**config.mk**
```make
export PLATFORM = asap7
export DESIGN_NAME = nor_logic_sequencer
export DESIGN_NICKNAME = d
export VERILOG_FILES = /design/src/rtl/nor_logic_sequencer.sv
export SDC_FILE = /design/constraint.sdc
export NUM_CORES = 1
export LEC_CHECK = 0
export BUFFER_PORTS_ARGS = -buffer_cell BUFx2_ASAP7_75t_R
export CELL_PAD_IN_SITES_DETAIL_PLACEMENT = 1
export CELL_PAD_IN_SITES_GLOBAL_PLACEMENT = 2
export CORE_ASPECT_RATIO = 1.1
export CORE_MARGIN = 2
export CORE_UTILIZATION = 39
export CORNER = WC
export CTS_CLUSTER_DIAMETER = 30
export CTS_CLUSTER_SIZE = 24
export DETAILED_ROUTE_END_ITERATION = 8
export PLACE_DENSITY_LB_ADDON = 0.3
export SLEW_MARGIN = 20
export SYNTH_ARGS = -nofsm -noshare
export SYNTH_HDL_FRONTEND = slang
export SYNTH_SLANG_ARGS = --single-unit
export TNS_END_PERCENT = 10
```
**constraint.sdc**
```tcl
# times in ps, capacitances in fF
create_clock -name clk -period 625 [get_ports clk]
set_clock_uncertainty 10 [all_clocks]
set_input_delay 62.5 -clock clk [delete_from_list [all_inputs] [get_ports clk]]
set_output_delay 62.5 -clock clk [all_outputs]
set_load 1 [all_outputs]
```
**src/rtl/nor_logic_sequencer.sv**
```systemverilog
// nor_logic_sequencer
// Computes NOR/OR/NOT/AND/XNOR/XOR on 32-bit operands by running one or
// more passes through a shared external NOR array. It drives the array
// operands from registers and captures the array output on the next edge.
// Illegal opcodes take one dead cycle with zero operands so that their
// latency matches the single-pass ops. They then report err with a zero result.
module nor_logic_sequencer (
  input  logic        clk,
  input  logic        rst_n,
  input  logic        i_in_valid,
  output logic        o_in_ready,
  input  logic [2:0]  i_op,
  input  logic [31:0] i_inA,
  input  logic [31:0] i_inB,
  output logic [31:0] o_norA,
  output logic [31:0] o_norB,
  input  logic [31:0] i_norC,
  output logic        o_out_valid,
  input  logic        i_out_ready,
  output logic [31:0] o_outC,
  output logic        o_err,
  output logic        o_busy
);

  localparam logic [2:0] OP_NOR  = 3'd0;
  localparam logic [2:0] OP_OR   = 3'd1;
  localparam logic [2:0] OP_NOT  = 3'd2;
  localparam logic [2:0] OP_AND  = 3'd3;
  localparam logic [2:0] OP_XNOR = 3'd4;
  localparam logic [2:0] OP_XOR  = 3'd5;

  typedef enum logic [1:0] {
    S_IDLE = 2'd0,
    S_PASS = 2'd1,
    S_DONE = 2'd2
  } state_t;

  state_t      r_state;
  logic [31:0] r_opA;
  logic [31:0] r_opB;
  logic [2:0]  r_op;
  logic [2:0]  r_pass;
  logic [31:0] r_t1;
  logic [31:0] r_t2;
  logic [31:0] r_outC;
  logic        r_err;
  logic [31:0] r_norA;
  logic [31:0] r_norB;

  state_t      w_state;
  logic [31:0] w_opA;
  logic [31:0] w_opB;
  logic [2:0]  w_op;
  logic [2:0]  w_pass;
  logic [31:0] w_t1;
  logic [31:0] w_t2;
  logic [31:0] w_outC;
  logic        w_err;
  logic [31:0] w_norA;
  logic [31:0] w_norB;
  logic        w_finish;
  logic        w_finErr;

  // State and datapath registers; reset abandons any operation in flight
  always_ff @(posedge clk or negedge rst_n) begin
    if (!rst_n) begin
      r_state <= S_IDLE;
      r_opA   <= '0;
      r_opB   <= '0;
      r_op    <= '0;
      r_pass  <= '0;
      r_t1    <= '0;
      r_t2    <= '0;
      r_outC  <= '0;
      r_err   <= 1'b0;
      r_norA  <= '0;
      r_norB  <= '0;
    end else begin
      r_state <= w_state;
      r_opA   <= w_opA;
      r_opB   <= w_opB;
      r_op    <= w_op;
      r_pass  <= w_pass;
      r_t1    <= w_t1;
      r_t2    <= w_t2;
      r_outC  <= w_outC;
      r_err   <= w_err;
      r_norA  <= w_norA;
      r_norB  <= w_norB;
    end
  end

  // Next state plus the pass schedule. Each pass captures the NOR output
  // and loads the operands for the following pass in the same edge.
  // The freshly captured value feeds the next operands directly from i_norC.
  always_comb begin
    w_state  = r_state;
    w_opA    = r_opA;
    w_opB    = r_opB;
    w_op     = r_op;
    w_pass   = r_pass;
    w_t1     = r_t1;
    w_t2     = r_t2;
    w_outC   = r_outC;
    w_err    = r_err;
    w_norA   = r_norA;
    w_norB   = r_norB;
    w_finish = 1'b0;
    w_finErr = 1'b0;

    case (r_state)
      S_IDLE: begin
        if (i_in_valid) begin
          w_opA   = i_inA;
          w_opB   = i_inB;
          w_op    = i_op;
          w_pass  = 3'd1;
          w_state = S_PASS;
          case (i_op)
            OP_NOT, OP_AND: begin
              w_norA = i_inA;
              w_norB = i_inA;
            end
            OP_NOR, OP_OR, OP_XNOR, OP_XOR: begin
              w_norA = i_inA;
              w_norB = i_inB;
            end
            default: begin
              w_norA = '0;
              w_norB = '0;
            end
          endcase
        end
      end

      S_PASS: begin
        w_pass = r_pass + 3'd1;
        case (r_op)
          OP_NOR, OP_NOT: w_finish = 1'b1;
          OP_OR: begin
            if (r_pass == 3'd1) begin
              w_t1   = i_norC;
              w_norA = i_norC;
              w_norB = i_norC;
            end else begin
              w_finish = 1'b1;
            end
          end
          OP_AND: begin
            case (r_pass)
              3'd1: begin
                w_t1   = i_norC;
                w_norA = r_opB;
                w_norB = r_opB;
              end
              3'd2: begin
                w_t2   = i_norC;
                w_norA = r_t1;
                w_norB = i_norC;
              end
              default: w_finish = 1'b1;
            endcase
          end
          OP_XNOR, OP_XOR: begin
            case (r_pass)
              3'd1: begin
                w_t1   = i_norC;
                w_norA = r_opA;
                w_norB = i_norC;
              end
              3'd2: begin
                w_t2   = i_norC;
                w_norA = r_opB;
                w_norB = r_t1;
              end
              3'd3: begin
                w_t1   = i_norC;
                w_norA = r_t2;
                w_norB = i_norC;
              end
              3'd4: begin
                if (r_op == OP_XOR) begin
                  w_t1   = i_norC;
                  w_norA = i_norC;
                  w_norB = i_norC;
                end else begin
                  w_finish = 1'b1;
                end
              end
              default: w_finish = 1'b1;
            endcase
          end
          default: begin
            w_finish = 1'b1;
            w_finErr = 1'b1;
          end
        endcase

        if (w_finish) begin
          w_outC  = w_finErr ? 32'd0 : i_norC;
          w_err   = w_finErr;
          w_norA  = '0;
          w_norB  = '0;
          w_pass  = '0;
          w_state = S_DONE;
        end
      end

      S_DONE: begin
        if (i_out_ready) begin
          w_state = S_IDLE;
        end
      end

      default: w_state = S_IDLE;
    endcase
  end

  assign o_in_ready  = (r_state == S_IDLE);
  assign o_out_valid = (r_state == S_DONE);
  assign o_busy      = (r_state == S_PASS) || (r_state == S_DONE);
  assign o_norA      = r_norA;
  assign o_norB      = r_norB;
  assign o_outC      = r_outC;
  assign o_err       = r_err;

endmodule

```
======== After elaboration in Yosys (flattened, before gate mapping) ========
Index checks and enable logic that the tools add are counted.
word-level totals
  flip-flop bits (word level) ............. 233
  logic and storage cells ................. 98
operators by class
  $add $sub $neg .......................... 1
  equal/unequal tests ..................... 28
  multiplexer cells ....................... 34
  reductions and logical operators ........ 24
operator list
  operator              count
  $pmux W32 S2          7
  $pmux W32 S3          3
  $mux W32              8
  $pmux W32 S4          1
  $eq A3 B2 Y1 const B  6
  $eq A3 B3 Y1 const B  5
  $reduce_and A7 Y1     2
  $reduce_or A6 Y1      2
  $ne A5 B5 Y1 const B  2
  $reduce_or A2 Y1      5
  $eq A3 B1 Y1 const B  3
  $ne A7 B5 Y1 const B  1
  $logic_not A3 Y1      2
  $mux W1               6
  $mux W2               3
  $mux W3               2
  $ne A2 B1 Y1 const B  3
  $ne A3 B3 Y1 const B  2
  $ne A6 B5 Y1 const B  1
  $pmux W2 S3           1
  $pmux W3 S2           1
  $reduce_and A2 Y1     3
  $reduce_and A3 Y1     2
  $reduce_or A3 Y1      2
  13 further kinds      14

======== Depth between registers and ports, before layout ========
Gate-level depths: netlist of run 1.
  depth in word-level cells ............... 7
  mapped depth ............................ 10
  mapped depth without buffers ............ 5

======== Least setup slack after synthesis of run 1 ========
No wires, ideal clock.
  path kind ............................... register to register
  start point ............................. register r_pass[2]
  end point ............................... register r_t2[10]
  library setup time ...................... 34.1 ps
  arrival time ............................ 444.6 ps
  slack ................................... 136.3 ps
  cell stages (with the launch flop) ...... 9
  buffers on the path ..................... 3
  path through ............................ DFFASRHQNx1 -> INVx1 -> BUFx2 -> OR5x1 -> AO21x1 -> BUFx3 -> BUFx3 -> NAND2x1 -> OA21x2
between the ends
  cells in the longest elaborated chain, start to end .. 2
RTL lines
  item                                line      text
  from (decl)                         42        logic [2:0] r_pass;
  from (signal assigned)              83        r_pass <= w_pass;
  $eq A3 B2 Y1                        150, 165
  $reduce_and A3 Y1 (no source line)  n/a
  to (signal assigned)                85        r_t2 <= w_t2;
  to (decl)                           44        logic [31:0] r_t2;
No other way between the ends.
A chain may end at the register's enable or synchronous reset.

======== Worst setup path after layout of run 1 ========
  start point ............................. register r_pass[1]
  end point ............................... register r_norB[15] (netlist: o_norB[15])
between the ends
  cells in the longest elaborated chain, start to end .. 7
  elaborated cells between the ends (all ways) .. 23
  those cells by class .................... eq/ne (9); mux (10); reduce/logical (4)
RTL lines
  item                                                                          line           text
  $eq A3 B1 Y1 (tied with other cells)                                          141, 150, 165
  $reduce_or A3 Y1 (no source line) / $reduce_or A2 Y1 (equally long branches)  n/a
  $pmux W1 S2 / $mux W1 (equally long branches)                                 165, 150
  $pmux W1 S3                                                                   138            case (r_op)
  $mux W1                                                                       111            case (r_state)
  $ne A6 B5 Y1 (no source line) (tied with other cells)                         n/a
  $reduce_and A7 Y1 (no source line) / $pmux W32 S2 (equally long branches)     n/a
  to (signal assigned)                                                          89             r_norB <= w_norB;
  to (decl)                                                                     48             logic [31:0] r_norB;
Several ways; a longest one is shown, not always the timed one. The select of a mux whose other input is x is not followed.

==> results of run 1 <==
worst min-delay path, delay by kind of cell:
kind            cells  cell delay [ps]
compound gates      1               34
buf+inv             2               61
sequential cells by signal, summed over array words and instances, names as in the netlist:
signal,cells
r_opB,32
r_pass,3
r_t2,32
o_norA,32
r_state,2
r_t1,32
o_outC,32
r_opA,32
o_err,1
r_op,3
o_norB,32
kinds of logic after synthesis:
| logic type | synth area share (%) |
|---|---|
| AOI/OAI and AO/OA | 24.6 |
| xor gates and xnor gates | 0.0788 |
| buffers and inverters | 12.0 |
| DFF | 43.4 |
| other | 0.0215 |
| and+or+nand+nor | 19.9 |
what timing repair did:
item                                   in CTS  in global routing
endpoints found under the hold margin     234                  8
setup buffers                               0                  0
hold buffers                              170                  8
setup endpoints to repair                   0                  0
power groups by stage:
stage                     sequential [µW]  clock (µW)  combinational (µW)
final                                 662         215                1030
after global routing                  671         228                1090
after CTS                             662         218                1030
after detailed placement              667           0                1010
after global placement                665           0                 997
after floorplan                       646           0                 891
routing by layer:
layer,global-route usage [%],vias to the layer above,wire [µm]
M7,0,-,0
M6,0,0,0
M5,1.69,0,159
M4,2.86,139,704
M3,21.0,1219,3110
M2,24.5,10000,2460
M1,-,6079,-
through the flow:
step | power (µW) | utilization [%] | worst slack [ps] | hold WS, ps
floorplan | 1540 | - | 136 | 24.3
global placement | 1660 | 43.2 | 60.4 | 76.6
detailed placement | 1680 | 43.2 | 51.6 | 78.3
CTS | 1910 | 46.4 | 47.2 | 0.0243
global route | 1990 | 46.6 | 22.1 | 0.0531
finish | 1910 | 46.6 | 38.3 | 4.75
area by class of cell:
type | count | area (µm²) | share of cell area, %
Clock buffer | 13 | 3.73 | 1.55
Clock inverter | 1 | 0.117 | 0.0485
Inverter | 203 | 8.97 | 3.73
Multi-Input combinational cell | 889 | 90.7 | 37.7
Sequential cell | 233 | 88.3 | 36.8
Tap cell | 176 | 5.13 | 2.14
Tie cell | 233 | 10.2 | 4.24
Timing Repair Buffer | 437 | 33.2 | 13.8
cells in the final DEF, fill, tap and decap left out, types with 32 or more instances in the layout:
cell	n
OA21x2	36
NAND2x1	68
AO21x1	137
AND3x1	164
DFFASRHQNx1	233
TIEHIx1	233
NOR2x1	100
AO32x1	32
OR4x1	95
AO221x1	65
OA211x2	130
BUFx2	405
INVx1	199
worst max path at each step:
stage	startpoint	endpoint	slack, ps	cells after the start
after floorplan	r_pass[2]$_DFFE_PN0P_	r_t2[10]$_DFFE_PN0P_	136	8
after CTS	r_pass[1]$_DFFE_PN0P_	o_norB[5]$_DFFE_PN0P_	47	6
after global placement	r_pass[1]$_DFFE_PN0P_	o_norB[16]$_DFFE_PN0P_	60	6
after global routing	r_pass[1]$_DFFE_PN0P_	o_norB[13]$_DFFE_PN0P_	22	6
after detailed placement	r_pass[1]$_DFFE_PN0P_	o_norB[15]$_DFFE_PN0P_	52	6
final	r_pass[1]$_DFFE_PN0P_	o_norB[15]$_DFFE_PN0P_	38	6
==> impl_metrics.json, run 1 <==
{
  "run_status": "finished, final reports clean",
  "min_path_cells": 3,
  "final_area_um2": 240,
  "cts_buffer_depth": 3,
  "clk_pin_slew_ps": 27,
  "synth_ff_type": "DFFASRHQNx1",
  "ys_ff_latch": 233,
  "yosysSeqAreaShare_pct": 43.4,
  "setup_tns_ps": 0,
  "cp_top_family": "compound AO/OA/AOI/OAI gates",
  "cp_cell_sequence": "INVx1, AND3x1, OA21x2, OA21x2, BUFx3, OA211x2",
  "setup_viol": 0,
  "cts_buffers": 13,
  "dr.pass1.iters": 6,
  "max_cap_violations": 0,
  "arrival_ps": 660,
  "initialDrtViolationCount": 508,
  "crit_type": "register to register",
  "die_area_um2": 721,
  "finalNonFillerCells": 2185,
  "reg2reg_slack_ps": 38,
  "htreeDepth": 1,
  "yosysTopAreaCell": "DFFASRHQNx1",
  "grt_pass1_wl_um": 9590,
  "p_per_area_nw_per_um2": 7950,
  "synthTopCellsByArea": "DFFASRHQNx1 43%, OA211x2 7.5%, AND3x1 7.1%, AO21x1 5.9%, OR4x1 4.8%",
  "synth_cells": 1500,
  "hold_class": "input port to register",
  "p_int_uw": 1150,
  "drive_gt1_share_pct": 33.0,
  "core_area_um2": 516,
  "syn_area_per_cell_um2": 0.136,
  "critPathSlowestCell": "DFFASRHQNx1",
  "wl_per_cell_um": 2.95,
  "slew_headroom_pct": 26.7,
  "grt_usage_pct": 10.3,
  "cp_num_buf_inv": 2,
  "grt_max_degree": 71,
  "rr_worst_depth": 6,
  "die_w_um": 25.8,
  "synth_cell_types": 30,
  "timing.rr.start": "r_pass[1]$_DFFE_PN0P_",
  "drt-total-wl_um": 6440,
  "start_util_pct": 39.4,
  "period_needed_ps": 587,
  "ir_drop_v": 0.00399,
  "min_to": "o_outC[0]$_DFFE_PN0P_",
  "min_from": "i_norC[0]",
  "fill_cells": 3517,
  "crit_required_ps": 698,
  "port_buffers": 202,
  "tightest_slew_ps": 234,
  "drc": 0,
  "rsz0062_at_grt": "false",
  "crit_path_end_kind": "register",
  "fp-row-count": 88,
  "slew_violations": 0,
  "grt_overflow": 0,
  "p_comb_share_pct": 54.1,
  "placed_area_um2": 223,
  "p_leak_uw": 2.28,
  "final_nets": 2113,
  "rr_endpoint": "o_norB[15]$_DFFE_PN0P_",
  "synthToLayoutAreaGrowth_pct": 18.1,
  "worstSetupStartpointType": "register",
  "netlist.area_leader.share_pct": 43.4,
  "grt_pass1_vias": 15800,
  "hold_viol": 0,
  "ios": 203,
  "tritoncts": "done",
  "p_sw_uw": 760,
  "p_clk_share_pct": 11.2,
  "globalplace.congestion": 0.570,
  "p_sw_share_pct": 39.8,
  "clk_latency_ps": 115,
  "synthTopCellsByCount": "233 x DFFASRHQNx1, 200 x INVx1, 164 x AND3x1",
  "yosys.cell_count.top_type": "DFFASRHQNx1",
  "placed_cells": 1990,
  "vias_per_cell": 7.99,
  "path_max_fanout": 37,
  "die_y_um": 28.0,
  "synthArstFlopShare_pct": 100,
  "cts_sinks": 233,
  "ant_nets": 0,
  "cts_root_buffer": "BUFx8",
  "max_freq_mhz": 1700,
  "p_seq_share_pct": 34.6,
  "vias": 17500,
  "syn_area_um2": 203,
  "crit_top_cell": "OA21x2",
  "dpl.hpwl_um": 4220,
  "synth_warnings": 1,
  "diodes": 0,
  "fin_crit_sh_pct": 93.9,
  "cpPeakStageDelay_ps": 140
}
No activity file was read; power rests on OpenSTA's default activity.
==> inputs of run 2 (changes only) <==
CORE_MARGIN = default   (was 2)
CORE_UTILIZATION = 35   (was 39)
SETUP_SLACK_MARGIN = 20.0   (was default)
clock period = 490 ps   (was 625 ps; I/O delays follow)
==> impl_metrics.json, run 2 (synthesis results as in run 1) <==
{
  "wl_per_cell_um": 3.03,
  "fin_crit_sh_pct": 99.5,
  "drt-total-wl_um": 6890,
  "grt_pass1_vias": 16400,
  "arrival_ps": 559,
  "drc": 0,
  "min_path_cells": 4,
  "rr_endpoint": "o_err$_DFFE_PN0P_",
  "cts_root_buffer": "BUFx8",
  "period_needed_ps": 488,
  "mostFrequentLayoutCell": "BUFx2",
  "htreeDepth": 1,
  "rr_worst_depth": 7,
  "path_max_fanout": 8,
  "cts_buffer_depth": 3,
  "port_buffers": 202,
  "die_w_um": 25.0,
  "dpl.hpwl_um": 4390,
  "critPathCapture": "o_err$_DFFE_PN0P_",
  "globalplace.congestion": 0.570,
  "start_util_pct": 35.3,
  "vias_per_cell": 7.97,
  "run_status": "finished, final reports clean",
  "die_y_um": 27.3,
  "final_nets": 2190,
  "dr.pass1.iters": 4,
  "cts_sinks": 233,
  "tritoncts": "done",
  "drive_gt1_share_pct": 35.6,
  "crit_required_ps": 562,
  "wl_m3_um": 3520,
  "wl_m2_um": 2560,
  "finalNonFillerCells": 2272,
  "final_core_utilization_pct": 43.5,
  "crit_type": "register to register",
  "hold_viol": 0,
  "initialDrtViolationCount": 529,
  "hold_class": "input port to register",
  "final_cell_mix": "437 x BUFx2, 233 x DFFASRHQNx1, 233 x TIEHIx1",
  "slew_violations": 0,
  "p_leak_uw": 2.54,
  "fill_cells": 3810,
  "whs_ps": 4.65,
  "core_area_um2": 576,
  "vias": 18100,
  "clk_pin_slew_ps": 26,
  "ios": 203,
  "startpoint": "r_pass[1]$_DFFE_PN0P_",
  "max_cap_violations": 0,
  "ir_drop_v": 0.00300,
  "grt_max_degree": 64,
  "grt_usage_pct": 11.9,
  "min_from": "i_inA[3]",
  "ant_nets": 0,
  "fp-row-count": 93,
  "placed_cells": 2035,
  "synthToLayoutAreaGrowth_pct": 23.1,
  "grt_pass1_wl_um": 9970,
  "diodes": 0,
  "cts_buffers": 13,
  "rsz0062_at_grt": "true",
  "timing.rr.start": "r_pass[1]$_DFFE_PN0P_",
  "reg2reg_slack_ps": 2,
  "grt_overflow": 0,
  "die_area_um2": 682,
  "clk_latency_ps": 117,
  "max_freq_mhz": 2050,
  "crit_path_end_kind": "register",
  "worstSetupStartpointType": "register",
  "p_per_area_nw_per_um2": 10200,
  "routed-wl-m4_um": 683,
  "slew_headroom_pct": 43.2,
  "tightest_slew_ps": 182,
  "setup_viol": 0
}
## run 2: changes by cell type in the layout (fill, tap and decap cells not counted), sizes merged
| cell | previous run | this run |
|---|---|---|
| BUF | 450 | 527 |
## run 2: routing by layer
layer  part of all wire, %  global-route usage (%)  vias up
M1                       -                       -     6233
M2                      37                    27.5    10500
M3                      51                    26.1     1245
M4                     9.9                    2.06      135
M5                     1.9                    1.62        0
M6                       0                       0        0
M7                       0                       0        -
## run 2: how the worst min path moves through the flow
stage / endpoint
2_1_floorplan: o_err$_DFFE_PN0P_
3_3_place_gp: r_state[1]$_DFFE_PN0P_
3_5_place_dp: r_state[1]$_DFFE_PN0P_
4_1_cts: r_opB[17]$_DFFE_PN0P_
5_1_grt: o_norA[27]$_DFFE_PN0P_
6_report: o_norA[3]$_DFFE_PN0P_
## run 2: timing repair
item / in CTS / in global routing
endpoints found under the setup margin: 158 / 162
hold buffers: 204 / 5
pin swaps: 4 / 63
hold endpoints to repair: 226 / 5
gates cloned: 6 / 1
setup buffers: 7 / 0
## run 2: area by class of cell
cell class	instances	area (µm²)	area share (%)
tie cells	233	10.2	4.07
repair buffers	514	42.7	17.0
inverters	203	9.01	3.60
multi-input cells	889	91.0	36.3
flip-flops and latches	233	88.3	35.3
clock inverters	1	0.117	0.0466
clock buffers	13	3.73	1.49
well taps	186	5.42	2.17
## run 2: worst max-delay path, cell delays in order (launching register included)
cell	delay, ps
DFFASRHQNx1	91
BUFx3	41
INVx3	16
OA211x2	52
AO32x2	65
OR4x2	104
BUFx6f	51
AOI21x1	19
## run 2: through the flow
stage / TNS, ps / cell area, µm² / power (µW) / worst slack (ps)
6_report: 0 / 250 / 2550 / 2.29
5_1_grt: -12.7 / 250 / 2640 / -1.47
4_1_cts: 0 / 248 / 2520 / 8.47
3_5_place_dp: -15.7 / 228 / 2180 / -1.71
3_3_place_gp: 0 / 228 / 2170 / 7.57
2_1_floorplan: 0 / 214 / 1960 / 11.7
## run 2: report_power, final
| group | internal, µW | leakage, µW | switching, µW | total (µW) |
|---|---|---|---|---|
| combinational | 693 | 1.94 | 743 | 1440 |
| clock | 127 | 0.0827 | 151 | 278 |
| sequential | 715 | 0.518 | 117 | 833 |
| total | 1540 | 2.54 | 1010 | 2550 |
